[src/rtl/vta_vme_pkg.sv]
// Shared definitions for the VME write path: state encoding and default widths.
package vta_vme_pkg;

    localparam int VME_ADDR_W = 32;
    localparam int VME_DATA_W = 64;
    localparam int VME_LEN_W  = 8;

    typedef enum logic [1:0] {
        ST_IDLE = 2'd0,
        ST_AW   = 2'd1,
        ST_W    = 2'd2,
        ST_B    = 2'd3
    } vme_state_e;

endpackage

[src/rtl/vme_write_engine.sv]
// Single-burst AXI write engine: latches a command, issues AW, streams caller
// beats straight through to W, then waits for the B response.
module vme_write_engine
    import vta_vme_pkg::*;
#(
    parameter int ADDR_W = VME_ADDR_W,
    parameter int DATA_W = VME_DATA_W,
    parameter int LEN_W  = VME_LEN_W
) (
    input  logic              clock,
    input  logic              reset,
    input  logic              cmd_valid,
    output logic              cmd_ready,
    input  logic [ADDR_W-1:0] cmd_addr,
    input  logic [LEN_W-1:0]  cmd_len,
    input  logic              wr_valid,
    output logic              wr_ready,
    input  logic [DATA_W-1:0] wr_data,
    output logic              mem_aw_valid,
    input  logic              mem_aw_ready,
    output logic [ADDR_W-1:0] mem_aw_bits_addr,
    output logic [LEN_W-1:0]  mem_aw_bits_len,
    output logic              mem_w_valid,
    input  logic              mem_w_ready,
    output logic [DATA_W-1:0] mem_w_bits_data,
    output logic              mem_w_bits_last,
    input  logic              mem_b_valid,
    output logic              mem_b_ready,
    output logic              busy,
    output logic              done
);

    vme_state_e        r_state;
    logic [ADDR_W-1:0] r_addr;
    logic [LEN_W-1:0]  r_len;
    logic [LEN_W-1:0]  r_cnt;
    logic              r_done;

    logic w_in_w;
    logic w_last;
    logic w_w_fire;

    assign w_in_w   = (r_state == ST_W);
    assign w_last   = w_in_w && (r_cnt == r_len);
    assign w_w_fire = w_in_w && wr_valid && mem_w_ready;

    // The counter wraps only on the final beat of a max-length burst, after last is seen.
    always_ff @(posedge clock or negedge reset) begin
        if (!reset) begin
            r_state <= ST_IDLE;
            r_addr  <= '0;
            r_len   <= '0;
            r_cnt   <= '0;
            r_done  <= 1'b0;
        end else begin
            r_done <= 1'b0;
            case (r_state)
                ST_IDLE: begin
                    if (cmd_valid) begin
                        r_addr  <= cmd_addr;
                        r_len   <= cmd_len;
                        r_cnt   <= '0;
                        r_state <= ST_AW;
                    end
                end
                ST_AW: begin
                    if (mem_aw_ready) begin
                        r_state <= ST_W;
                    end
                end
                ST_W: begin
                    if (w_w_fire) begin
                        r_cnt <= r_cnt + LEN_W'(1);
                        if (w_last) begin
                            r_state <= ST_B;
                        end
                    end
                end
                ST_B: begin
                    if (mem_b_valid) begin
                        r_done  <= 1'b1;
                        r_state <= ST_IDLE;
                    end
                end
                default: r_state <= ST_IDLE;
            endcase
        end
    end

    assign cmd_ready        = (r_state == ST_IDLE) && reset;
    assign busy             = (r_state != ST_IDLE);
    assign done             = r_done;
    assign mem_aw_valid     = (r_state == ST_AW);
    assign mem_aw_bits_addr = r_addr;
    assign mem_aw_bits_len  = r_len;
    assign mem_w_valid      = w_in_w && wr_valid;
    assign wr_ready         = w_in_w && mem_w_ready;
    assign mem_w_bits_data  = wr_data;
    assign mem_w_bits_last  = w_last;
    assign mem_b_ready      = (r_state == ST_B);

endmodule
[config.mk]
export PLATFORM = ihp-sg13g2
export DESIGN_NAME = vme_write_engine
export DESIGN_NICKNAME = d
export VERILOG_FILES = /design/src/rtl/vta_vme_pkg.sv /design/src/rtl/vme_write_engine.sv
export SDC_FILE = /design/constraint.sdc
export NUM_CORES = 1
export LEC_CHECK = 0
export BUFFER_PORTS_ARGS = -buffer_cell sg13g2_buf_4
export CAP_MARGIN = 40
export CORE_MARGIN = 25
export CORE_UTILIZATION = 45
export CTS_BUF_LIST = sg13g2_buf_4
export DETAILED_ROUTE_END_ITERATION = 6
export PLACE_DENSITY_LB_ADDON = 0.2
export SLEW_MARGIN = 25
export SYNTH_ARGS = -nofsm -noshare
export SYNTH_HDL_FRONTEND = slang
export SYNTH_SLANG_ARGS = --single-unit
[constraint.sdc]
create_clock -name clock -period 2.6 [get_ports clock]
set_input_delay 0 -clock clock [delete_from_list [all_inputs] [get_ports clock]]
set_output_delay 0 -clock clock [all_outputs]
set_load 0.005 [all_outputs]
[ihp-sg13g2_excerpts/config.mk]
# Excerpt of ihp-sg13g2/config.mk
# The design's config.mk overrides what is set with ?=.
export DONT_USE_CELLS += \
sg13g2_lgcp_1 \
sg13g2_sighold \
sg13g2_slgcp_1 \
sg13g2_dfrbp_2
export MIN_ROUTING_LAYER    ?= Metal2
export MAX_ROUTING_LAYER    ?= Metal5
[ihp-sg13g2_excerpts/tech.lef]
# Excerpt of ihp-sg13g2/lef/sg13g2_tech.lef
LAYER Metal2
  TYPE ROUTING ;
  DIRECTION VERTICAL ;
  PITCH 0.48 ;
  WIDTH 0.20 ;
END Metal2
LAYER Metal3
  TYPE ROUTING ;
  DIRECTION HORIZONTAL ;
  PITCH 0.42 ;
  WIDTH 0.20 ;
END Metal3
LAYER Metal4
  TYPE ROUTING ;
  DIRECTION VERTICAL ;
  PITCH 0.48 ;
  WIDTH 0.20 ;
END Metal4
LAYER Metal5
  TYPE ROUTING ;
  DIRECTION HORIZONTAL ;
  PITCH 0.42 ;
  WIDTH 0.20 ;
END Metal5
# Excerpt of ihp-sg13g2/lef/sg13g2_stdcell.lef
SITE CoreSite
  CLASS CORE ;
  SIZE 0.48 BY 3.78 ;
END CoreSite
[ihp-sg13g2_excerpts/setRC.tcl]
# Excerpt of ihp-sg13g2/setRC.tcl
# Resistance in kohm and capacitance in pF, per um of wire. Final timing uses extracted values instead.
set_layer_rc -layer Metal2 -resistance 2.53519E-03 -capacitance 1.69121E-04
set_layer_rc -layer Metal3 -resistance 1.54329E-03 -capacitance 1.82832E-04
set_layer_rc -layer Metal4 -resistance 6.31424E-04 -capacitance 1.66454E-04
set_layer_rc -layer Metal5 -resistance 6.84051E-04 -capacitance 8.57431E-05
set_wire_rc -signal -resistance 2.07259E-03 -capacitance 1.73072E-04
set_wire_rc -clock -resistance 2.48603E-03 -capacitance 1.44812E-04
[ihp-sg13g2_excerpts/cells.lib]
/* An excerpt, not the whole library; the values are those that the flow read. Cells: for some kinds
   of gate, the type with the most total area after synthesis of the first run. It also covers part
   of the worst setup path after synthesis of the first run. Some of that path's arcs have their
   delay table, in full. Further tables are examples, with their first few index points only.
   Everything else is left out. */
/* ihp-sg13g2/lib/sg13g2_stdcell_typ_1p20V_25C.lib */
library (sg13g2_stdcell_typ_1p20V_25C) {
  delay_model : table_lookup;
  capacitive_load_unit (1,pf);
  leakage_power_unit : "1pW";
  time_unit : "1ns";
  voltage_unit : "1V";
  nom_temperature : 25;
  nom_voltage : 1.2;
  operating_conditions (sg13g2_stdcell_typ_1p20V_25C) {
    process : 1;
    temperature : 25;
    voltage : 1.2;
  }
  power_lut_template (POWER_7x7ds1) {
    variable_1 : input_transition_time;
    variable_2 : total_output_net_capacitance;
  }
  lu_table_template (TIMING_DELAY_7x7ds1) {
    variable_1 : input_net_transition;
    variable_2 : total_output_net_capacitance;
  }
  power_lut_template (passive_POWER_7x1ds1) {
    variable_1 : input_transition_time;
  }
  cell (sg13g2_a21o_1) {
    area : 12.7008;
    cell_leakage_power : 158.296;
    pin (X) {
      direction : "output";
      function : "((A1*A2)+B1)";
    }
    pin (A1) {
      direction : "input";
      capacitance : 0.00271758;
      rise_capacitance : 0.00270998;
      fall_capacitance : 0.00272519;
    }
    pin (A2) {
      direction : "input";
      capacitance : 0.00280734;
      rise_capacitance : 0.00285139;
      fall_capacitance : 0.00276328;
    }
    pin (B1) {
      direction : "input";
      capacitance : 0.00263163;
      rise_capacitance : 0.00269596;
      fall_capacitance : 0.00256731;
    }
  }
  cell (sg13g2_and4_2) {
    area : 16.3296;
    pin (X) {
      direction : "output";
      function : "(A*B*C*D)";
      timing () {
        related_pin : "C";
        timing_sense : positive_unate;
        timing_type : combinational;
        cell_rise (TIMING_DELAY_7x7ds1) {
          index_1 ("0.0186, 0.0966, 0.174, 0.3294, 0.6408, 1.263, 2.5074");
          index_2 ("0.001, 0.0468, 0.078, 0.1296, 0.216, 0.36, 0.6");
          values ( \
            "0.164102, 0.26281, 0.310518, 0.384186, 0.50492, 0.704782, 1.03735", \
            "0.193103, 0.292539, 0.340481, 0.414482, 0.535171, 0.735165, 1.06751", \
            "0.216531, 0.317117, 0.364783, 0.438867, 0.559717, 0.759816, 1.09211", \
            "0.254728, 0.358528, 0.406767, 0.480894, 0.602009, 0.801888, 1.13449", \
            "0.314731, 0.423901, 0.473836, 0.548206, 0.669364, 0.869569, 1.20195", \
            "0.400302, 0.522698, 0.574139, 0.648452, 0.769316, 0.97, 1.30226", \
            "0.518775, 0.662981, 0.719697, 0.79917, 0.922077, 1.12172, 1.45368" \
          );
        }
      }
    }
    pin (A) {
      direction : "input";
      capacitance : 0.00237367;
      rise_capacitance : 0.00236495;
      fall_capacitance : 0.0023824;
    }
    pin (B) {
      direction : "input";
      capacitance : 0.00249258;
      rise_capacitance : 0.00253172;
      fall_capacitance : 0.00245345;
    }
    pin (C) {
      direction : "input";
      capacitance : 0.00249039;
      rise_capacitance : 0.00253879;
      fall_capacitance : 0.00244199;
    }
    pin (D) {
      direction : "input";
      capacitance : 0.0024971;
      rise_capacitance : 0.00255491;
      fall_capacitance : 0.00243929;
    }
  }
  cell (sg13g2_buf_1) {
    area : 7.2576;
    cell_leakage_power : 110.317;
    pin (X) {
      direction : "output";
      function : "A";
    }
    pin (A) {
      direction : "input";
      capacitance : 0.00226339;
      rise_capacitance : 0.00229273;
      fall_capacitance : 0.00223405;
    }
  }
  cell (sg13g2_dfrbpq_1) {
    area : 48.9888;
    cell_leakage_power : 510.516;
    pin (Q) {
      direction : "output";
      function : "IQ";
    }
    pin (CLK) {
      direction : "input";
      capacitance : 0.00276968;
      rise_capacitance : 0.00296935;
      fall_capacitance : 0.00253673;
      internal_power () {
        rise_power (passive_POWER_7x1ds1) {
          index_1 ("0.0186, 0.0966");
          values ( \
            "0.0110468, 0.0106605" \
          );
        }
      }
    }
    pin (D) {
      direction : "input";
      capacitance : 0.00141962;
      rise_capacitance : 0.00140953;
      fall_capacitance : 0.00142972;
    }
    pin (RESET_B) {
      direction : "input";
      capacitance : 0.00508666;
      rise_capacitance : 0.00509659;
      fall_capacitance : 0.00507838;
    }
    ff (IQ,IQN) {
      clear : "RESET_B'";
      clocked_on : "CLK";
      next_state : "D";
    }
  }
  cell (sg13g2_mux2_1) {
    area : 18.144;
    cell_leakage_power : 246.339;
    pin (X) {
      direction : "output";
      function : "(!S*A0)+(S*A1)";
      internal_power () {
        related_pin : "S";
        rise_power (POWER_7x7ds1) {
          index_1 ("0.0186, 0.0966, 0.174");
          index_2 ("0.001, 0.0234, 0.039");
          values ( \
            "0.00907677, 0.00945737, 0.00948487", \
            "0.00898543, 0.00934673, 0.00940513", \
            "0.00895423, 0.00924473, 0.00930633" \
          );
        }
      }
    }
    pin (A0) {
      direction : "input";
      capacitance : 0.00278055;
      rise_capacitance : 0.00282301;
      fall_capacitance : 0.00273808;
    }
    pin (A1) {
      direction : "input";
      capacitance : 0.00288461;
      rise_capacitance : 0.0029269;
      fall_capacitance : 0.00284232;
    }
    pin (S) {
      direction : "input";
      capacitance : 0.00505031;
      rise_capacitance : 0.00509659;
      fall_capacitance : 0.00500403;
    }
  }
  cell (sg13g2_nand4_1) {
    area : 10.8864;
    pin (Y) {
      direction : "output";
      function : "!(A*B*C*D)";
      timing () {
        related_pin : "D";
        timing_sense : negative_unate;
        timing_type : combinational;
        cell_fall (TIMING_DELAY_7x7ds1) {
          index_1 ("0.0186, 0.0966, 0.174, 0.3294, 0.6408, 1.263, 2.5074");
          index_2 ("0.001, 0.0234, 0.039, 0.0648, 0.108, 0.18, 0.3");
          values ( \
            "0.0829563, 0.26089, 0.383439, 0.585524, 0.924268, 1.4886, 2.429", \
            "0.108794, 0.289985, 0.412895, 0.615797, 0.954387, 1.51909, 2.45905", \
            "0.1265, 0.313436, 0.436884, 0.639755, 0.978807, 1.54337, 2.48389", \
            "0.15249, 0.354015, 0.480567, 0.684932, 1.02435, 1.58912, 2.53059", \
            "0.187634, 0.422377, 0.557601, 0.77073, 1.11463, 1.68012, 2.62139", \
            "0.228723, 0.531543, 0.685669, 0.918641, 1.28188, 1.86062, 2.80524", \
            "0.284925, 0.693449, 0.885356, 1.15815, 1.56272, 2.18255, 3.1595" \
          );
        }
      }
    }
    pin (A) {
      direction : "input";
      capacitance : 0.00287103;
      rise_capacitance : 0.00290247;
      fall_capacitance : 0.00283958;
    }
    pin (B) {
      direction : "input";
      capacitance : 0.00301034;
      rise_capacitance : 0.00310698;
      fall_capacitance : 0.00291369;
    }
    pin (C) {
      direction : "input";
      capacitance : 0.00302907;
      rise_capacitance : 0.00313842;
      fall_capacitance : 0.00291972;
    }
    pin (D) {
      direction : "input";
      capacitance : 0.00299934;
      rise_capacitance : 0.00312127;
      fall_capacitance : 0.00287742;
    }
  }
  cell (sg13g2_xor2_1) {
    area : 14.5152;
    cell_leakage_power : 184.817;
    pin (X) {
      direction : "output";
      function : "(A^B)";
    }
    pin (A) {
      direction : "input";
      capacitance : 0.00574527;
      rise_capacitance : 0.00581365;
      fall_capacitance : 0.00567688;
    }
    pin (B) {
      direction : "input";
      capacitance : 0.00513561;
      rise_capacitance : 0.00521677;
      fall_capacitance : 0.00505445;
    }
  }
}
* Cells and area after synthesis of the first run, for the excerpt's cell types *
cells by type
  library cell                   count  total area (um^2)
  dfrbpq_1                       51     2498.4
  mux2_1                         41     743.9
  buf_1                          65     471.7
  xor2_1                         9      130.6
  a21o_1                         5      63.5
  nand4_1                        4      43.5
  and4_2                         1      16.3
  types not in the excerpt (16)  51     506.2
  total                          227    4474.3

* Cell delays on the worst setup path before layout of the first run *
Ideal clock, no wire load.

launch
  kind = reg-to-reg
  launch clock arrival = 0.0000 ns

arc by arc
  library cell  timing arc  transitions   input transition (ns)  fanout  load capacitance (pF)  cell delay (ns)
  dfrbpq_1      CLK -> Q    rise -> rise  0.0000                 4       0.0171                 0.1941
  and4_2        C -> X      rise -> rise  0.0789                 5       0.0159                 0.2188
  nand4_1       D -> Y      rise -> fall  0.0674                 2       0.0056                 0.1360
  a21o_1        A2 -> X     fall -> fall  0.1076                 1       0.0028                 0.1400
  a21o_1        A2 -> X     fall -> fall  0.0277                 1       0.0014                 0.1054

end of the path
  data arrival time = 0.7944 ns
  data required time = 2.4811 ns
  slack = 1.6868 ns

==> results of run 1 <==
-- metal layers --
layer,global-route usage (%),up-vias,wire length [um]
Metal4,0.208,0,42
Metal1,-,940,-
Metal3,9.10,24,4020
Metal2,15.7,723,5530
Metal5,0,-,0
-- critical path, delay by kind of cell, from the launching register on --
kind | cells | cell delay, ns
buf+inv | 2 | 0.62
simple gates | 2 | 0.49
flops | 1 | 0.25
compound gates | 1 | 0.08
-- cell type report --
cell class              instances  area share [%]
repair buffers                156            35.4
clock inverters                 5           0.434
inverters                       4           0.347
flip-flops and latches         51            39.8
multi-input cells             101            21.8
clock buffers                   9            2.08
-- registers in the layout, summed over array words and instances (netlist names) --
register and cells:
done 1, mem_aw_bits_addr 32, mem_aw_bits_len 8, r_cnt 8, r_state 2
-- worst max path at each step --
stage	start	end	slack [ns]	cells past startpoint
2_1_floorplan	r_cnt[2]	r_cnt[7]	1.69	4
3_3_place_gp	r_state[1]	mem_aw_bits_addr[21]	1.20	5
3_5_place_dp	r_state[1]	mem_aw_bits_addr[21]	1.17	5
4_1_cts	r_state[1]	r_cnt[0]	1.02	5
5_1_grt	r_state[1]	r_cnt[0]	0.92	5
6_report	r_state[1]	r_cnt[0]	1.04	5
-- cells in the mapped netlist --
master / instances / area (sq um)
a22oi_1: 1 / 10.8
and2_1: 7 / 63.5
nand2b_1: 3 / 27.2
a21oi_1: 3 / 27.2
nand4_1: 4 / 43.5
and4_2: 1 / 16.3
buf_8: 4 / 94.3
xnor2_1: 1 / 14.5
nor2_1: 5 / 36.3
o21ai_1: 5 / 45.4
nand3_1: 4 / 36.3
buf_2: 2 / 18.1
inv_1: 4 / 21.8
mux2_1: 41 / 744
buf_1: 65 / 472
or3_2: 1 / 14.5
nor2b_1: 2 / 18.1
a21o_1: 5 / 63.5
dfrbpq_1: 51 / 2500
nand2_1: 4 / 29.0
nor4_1: 2 / 21.8
xor2_1: 9 / 131
nor3_1: 3 / 27.2
-- cell families (layout without fill, tap and decap cells) --
family | count (synthesis) | after routing | synth area share, %
mux | 41 | 41 | 16.6
buf+inv | 75 | 174 | 13.5
simple gates | 36 | 36 | 7.46
flops | 51 | 51 | 55.8
compound gates | 14 | 14 | 3.28
xor+xnor | 10 | 10 | 3.24
-- power by group through the flow --
stage	clock network (W)	registers [W]	logic [W]
floorplan	0	0.00169	0.000475
global placement	0	0.00173	0.000961
detailed placement	0	0.00173	0.000969
CTS	0.000310	0.00171	0.00102
global route	0.000340	0.00175	0.00109
finish	0.000300	0.00171	0.00100
-- stage by stage --
| step | utilization [%] | hold slack, ns | setup WS (ns) |
|---|---|---|---|
| 2_1_floorplan | - | 0.0535 | 1.69 |
| 3_3_place_gp | 57.6 | 0.0000202 | 1.20 |
| 5_1_grt | 67.1 | 0.0000361 | 0.920 |
| 4_1_cts | 67.1 | 0.0000202 | 1.02 |
| 6_report | 67.1 | 0.00000419 | 1.04 |
| 3_5_place_dp | 57.6 | 0.0000202 | 1.17 |
-- repair_timing --
item,CTS,global route
hold buffers,45,0
hold endpoints to repair,46,0
setup buffers,0,0
==> key figures, run 1 <==
Hold path
  • Min-Delay Endpoint: mem_w_bits_data[40]
  • Min-delay worst type: in -> out
  • Hold path cells: 0
  • Hold_sp: wr_data[40]

Clocking
  • CTS Buf Count: 9
  • CTS tree: done
  • H-tree depth: 3
  • Clock root buffer: buf_4
  • Buffer depth of the longest clock path: 2
  • CTS-repair resized insts: 0
  • Num Clock Sinks: 51
  • Clk pin slew, worst setup/hold paths: 0.05 ns
  • Worst-Skew Late Latency: 0.23 ns

Final layout
  • Most frequent cells in the layout: 103 x buf_4, 51 x dfrbpq_1, 45 x dlygate4sd3_1
  • Sequential Area: 0.00250 sq mm
  • Area of the multi-input gates: 0.00137 sq mm
  • Syn-to-layout area delta: 40.1%
  • N_diodes: 0
  • Final Instance Area: 0.00627 sq mm
  • Fraction of layout cells with a size suffix above 1: 32.2%
  • Most common cell after layout, fill and taps aside: buf_4
  • Post-Layout Cell Count: 326
  • Fillers: 428
  • Nets@finish: 434

Logic synthesis
  • Post-synth cell types: 23
  • Syn_nets: 338
  • Syn Area/Cell: 19.7 sq um
  • YS warnings: 1
  • Synthesized instance count: 227
  • #FFs+latches synth: 51
  • Post-Syn Area: 0.00447 sq mm
  • Seq/Total Area, Yosys: 55.8%

Timing
  • Max_slew headroom: 87.7%
  • RSZ-0062 raised after global routing: false
  • Total Neg Setup Slack: 0 ns
  • Final setup viols: 0
  • Final Hold Fails: 0
  • Max-fanout violation count: 0
  • Slew @ Worst Pin: 0.309 ns
  • Fin Clk Skew: 0.00538 ns
  • Max Fclk: 640 MHz
  • Fin. max-slew vios: 0
  • Min Tclk post-route: 1.56 ns
  • Post-route clock period utilization: 60.1%

Power
  • Power Density: 480 mW/mm^2
  • Net Sw Frac: 21.3%
  • Internal power: 0.00237 W
  • Switching power: 0.000641 W
  • Power Total: 0.00301 W
  • Combinational power share: 33.3%
  • Peak VDD IR: 3.94 mV
  • Reg power frac: 56.8%
  • Clock share of power: 10.0%
  • LEAKAGE: 253 nW

Floorplan
  • Initial Util: 47.9%
  • Number of cell rows: 25
  • Num tapcells: 0
  • Die Ht: 150 um
  • Die area: 0.0224 sq mm
  • Die Wd: 150 um
  • Ports: 223
  • Core area: 0.00934 sq mm

Drt
  • Starting DRT DRC Count: 90
  • Via count: 1687
  • Pre-antenna DRT Iters: 2
  • WL/cell: 29.4 um
  • Drt drc: 0
  • WL final: 9590 um
  • Vias per inst: 5.17
  • Antenna Nets Post-Route: 0

Global routing
  • Pin count of the biggest net entering global routing: 9
  • Vias in the first global route: 1953
  • GRT Overall Usage: 6.05%
  • Grt ovf: 0
  • First-pass GRT wire length: 14500 um
  • Antenna violations before repair: 0

Setup path
  • Reg2Reg Setup Slack: 1.04 ns
  • Critical path's slowest cell: dlygate4sd3_1
  • R2R depth: 5
  • Critical path peak fanout: 8
  • Req. time, crit path: 2.71 ns
  • Critical path launch point type: register
  • WP data arrival: 1.67 ns
  • Crit Path Category: reg -> reg
  • Critical Path End Type: register
  • Critical path's largest stage delay: 0.43 ns
  • Crit-path cells: buf_1 -> nor2b_1 -> nand3_1 -> dlygate4sd3_1 -> o21ai_1
  • FF-to-FF End: r_cnt[0]
  • Critical R2R Launch: r_state[1]

Placement
  • Routability cong.: 0.524
  • Port bufs: 94
  • Placed cells: 267
  • Dpl cell area: 0.00538 sq mm
  • Dpl hpwl: 7430 um

Flow run
  • Max Cap Violations: 0

Outcome
  • Outcome: completed
No activity file was read; power rests on OpenSTA's default activity.
==> run 2: changes to the inputs <==
ABC_AREA = 1   (was unset)
CORE_UTILIZATION = 43   (was 45)
clock period = 1.6 ns   (was 2.6 ns; I/O delays follow)
==> key figures, run 2 <==
Outcome
  • Outcome: completed

Clocking
  • CTS Buf Count: 9 (unchanged)
  • Worst-Skew Late Latency: 0.23 ns (about the same)
  • Clock root buffer: buf_4
  • H-tree depth: 3 (unchanged)
  • Num Clock Sinks: 51 (unchanged)
  • Buffer depth of the longest clock path: 2 (unchanged)
  • CTS-repair resized insts: 0 (unchanged)
  • Clk pin slew, worst setup/hold paths: 0.05 ns (about the same)
  • Cts hold-fix bufs: 42 (-6.7%)
  • Setup Buffers After CTS: 0 (unchanged)
  • CTS tree: done

Timing
  • RSZ-0062 raised after global routing: false
  • Total Neg Setup Slack: 0 ns (unchanged)
  • Post-route clock period utilization: 84.5% (+24 points)
  • Final setup viols: 0 (unchanged)
  • Final Hold Fails: 0 (unchanged)
  • Max Fclk: 740 MHz (+16%)
  • Min Tclk post-route: 1.35 ns (-0.210 ns)
  • Max_slew headroom: 90.7% (+3.0 points)
  • Fin. max-slew vios: 0 (unchanged)
  • Slew @ Worst Pin: 0.233 ns (-0.0761 ns)
  • Fin Clk Skew: 0.00505 ns (-0.000329 ns)
  • Max-fanout violation count: 0 (unchanged)

Logic synthesis
  • Synthesized instance count: 265 (+17%)
  • Area leader, netlist: dfrbpq_1
  • Share of the synthesized area in the top cell type: 53.5% (-2.3 points)
  • Seq/Total Area, Yosys: 53.5% (-2.3 points)
  • Post-synth cell types: 24 (+4.3%)
  • Syn_nets: 376 (+11%)
  • Cell with the most instances after synthesis: buf_1
  • Syn Area/Cell: 17.6 sq um (-11%)
  • Post-synth top flop: dfrbpq_1
  • Post-Syn Area: 0.00467 sq mm (+4.4%)
  • Synth top cells by count: 64 x buf_1, 51 x dfrbpq_1, 38 x mux2_1, 22 x nand2_1
  • #FFs+latches synth: 51 (unchanged)
  • YS warnings: 1 (unchanged)
  • Synth top area cells: dfrbpq_1 53%, mux2_1 15%, buf_1 9.9%

Floorplan
  • Num tapcells: 0 (unchanged)
  • Die Ht: 154 um (+3.0%)
  • Die Wd: 154 um (+3.0%)
  • Ports: 223 (unchanged)
  • Number of cell rows: 27 (+8.0%)
  • Die area: 0.0238 sq mm (+6.1%)
  • Core area: 0.0106 sq mm (+13%)
  • Initial Util: 44.1% (-3.7 points)

Power
  • Reg power frac: 55.3% (-1.5 points)
  • LEAKAGE: 322 nW (+27%)
  • Power Density: 779 mW/mm^2 (+62%)
  • Switching power: 0.00117 W (+82%)
  • Net Sw Frac: 23.3% (+1.9 points)
  • Peak VDD IR: 5.52 mV (+40%)
  • Combinational power share: 34.9% (+1.6 points)
  • Internal power: 0.00386 W (+63%)
  • Clock share of power: 9.8% (-0.2 points)

Setup path
  • Critical path launch point type: register
  • Critical path's slowest cell: dfrbpq_1
  • Critical Path Most Common Cell: nor2_2
  • WP data arrival: 1.46 ns (-0.21 ns)
  • CP delay by family, top: buffers and inverters
  • Critical path peak fanout: 8 (unchanged)
  • WP buf/inv: 4 (+2)
  • Critical Path End Type: register
  • Critical path's largest stage delay: 0.24 ns (-0.19 ns)
  • Crit-path cells: nor2_2 -> inv_2 -> nor2_2 -> buf_8 -> buf_1 -> buf_2 -> mux2_1
  • Req. time, crit path: 1.71 ns (-1.00 ns)
  • Crit Path Category: reg -> reg

Flow run
  • Max Cap Violations: 0 (unchanged)

Final layout
  • Post-Layout Cell Count: 365 (+12%)
  • Nets@finish: 473 (+9.0%)
  • Most common cell after layout, fill and taps aside: buf_4
  • Fraction of layout cells with a size suffix above 1: 32.9% (+0.67 points)
  • N_diodes: 0 (unchanged)
  • Largest register FFs: 32 (unchanged)
  • Core Util, Final: 61.0% (-6.1 points)
  • Fillers: 512 (+20%)
  • Syn-to-layout area delta: 38.2%
  • Most frequent cells in the layout: 103 x buf_4, 51 x dfrbpq_1, 42 x dlygate4sd3_1

Global routing
  • Antenna violations before repair: 0 (unchanged)
  • First-pass GRT wire length: 16600 um (+15%)
  • Vias in the first global route: 2200 (+13%)
  • Grt ovf: 0 (unchanged)
  • GRT Overall Usage: 6.47% (+0.42 points)
  • Pin count of the biggest net entering global routing: 9 (unchanged)

Drt
  • Antenna Nets Post-Route: 0 (unchanged)
  • Vias per inst: 5.40 (+4.4%)
  • WL final: 11200 um (+16%)
  • WL/cell: 30.6 um (+4.0%)
  • Drt drc: 0 (unchanged)
  • Starting DRT DRC Count: 115 (+28%)
  • Via count: 1972 (+17%)
  • Pre-antenna DRT Iters: 4 (+2)

Hold path
  • Min-delay worst type: in -> out

Placement
  • Routability cong.: 0.554 (+5.9%)
  • Port bufs: 94 (unchanged)
  • Dpl hpwl: 8760 um (+18%)
  • Placed cells: 309 (+16%)
run 2: layout make-up:
type,count,area (sq um),area share (%)
clock buffers,9,131,2.02
flip-flops and latches,51,2500,38.7
clock inverters,5,27.2,0.422
multi-input cells,126,1480,22.9
repair buffers,155,2210,34.2
inverters,19,109,1.69
run 2: kinds of logic (layout without fill, tap and decap cells):
kind of cell | after synthesis | in the layout | share of synthesized area [%]
buffers and inverters | 88 | 188 | 14.8
and+or+nand+nor | 68 | 68 | 12.3
DFF | 51 | 51 | 53.5
xor gates and xnor gates | 4 | 4 | 1.24
muxes | 38 | 38 | 14.8
AOI/OAI and AO/OA | 16 | 16 | 3.38
run 2: path summary, 6_finish.rpt:
kind / start / endpoint / slack, ns / cells past startpoint
setup / recovery: r_state[1] / mem_aw_bits_addr[20] / 0.25 / 7
hold / removal: wr_data[41] / mem_w_bits_data[41] / 0.000004 / 0
setup reg to reg: r_state[1] / mem_aw_bits_addr[20] / 0.25 / 7
hold reg to reg: r_cnt[7] / r_cnt[7] / 0.31 / 2
max in group asynchronous: reset / r_cnt[4] / 0.75 / 4
min in group asynchronous: reset / r_cnt[3] / 0.34 / 2
run 2: worst register-to-register path, stage delays in order (launching register included):
cell and delay (ns):
dfrbpq_1 0.24, nor2_2 0.09, inv_2 0.06, nor2_2 0.16, buf_8 0.12, buf_1 0.18
buf_2 0.20, mux2_1 0.18
run 2: power by group through the flow:
stage	sequential [W]	clock, W	combinational, W
after floorplan	0.00274	0	0.000852
after global placement	0.00281	0	0.00167
after detailed placement	0.00281	0	0.00171
after CTS	0.00279	0.000509	0.00179
after global routing	0.00285	0.000551	0.00193
final	0.00278	0.000492	0.00175
run 2: per-layer routing:
layer | global-route usage (%) | vias up | wire length, um
Metal1 | - | 1039 | -
Metal2 | 15.9 | 909 | 6000
Metal3 | 10.5 | 24 | 5100
Metal4 | 0.0957 | 0 | 67
Metal5 | 0 | - | 0
run 2: metrics by stage:
stage          cell area [sq um]  total power [W]  setup WS, ns  hold slack, ns
3_5_place_dp                5610          0.00452         0.243       0.0000202
4_1_cts                     6460          0.00509         0.227       0.0000202
2_1_floorplan               4670          0.00360         0.745          0.0535
6_report                    6460          0.00503         0.248      0.00000417
3_3_place_gp                5600          0.00449         0.518       0.0000202
5_1_grt                     6460          0.00533         0.129       0.0000356
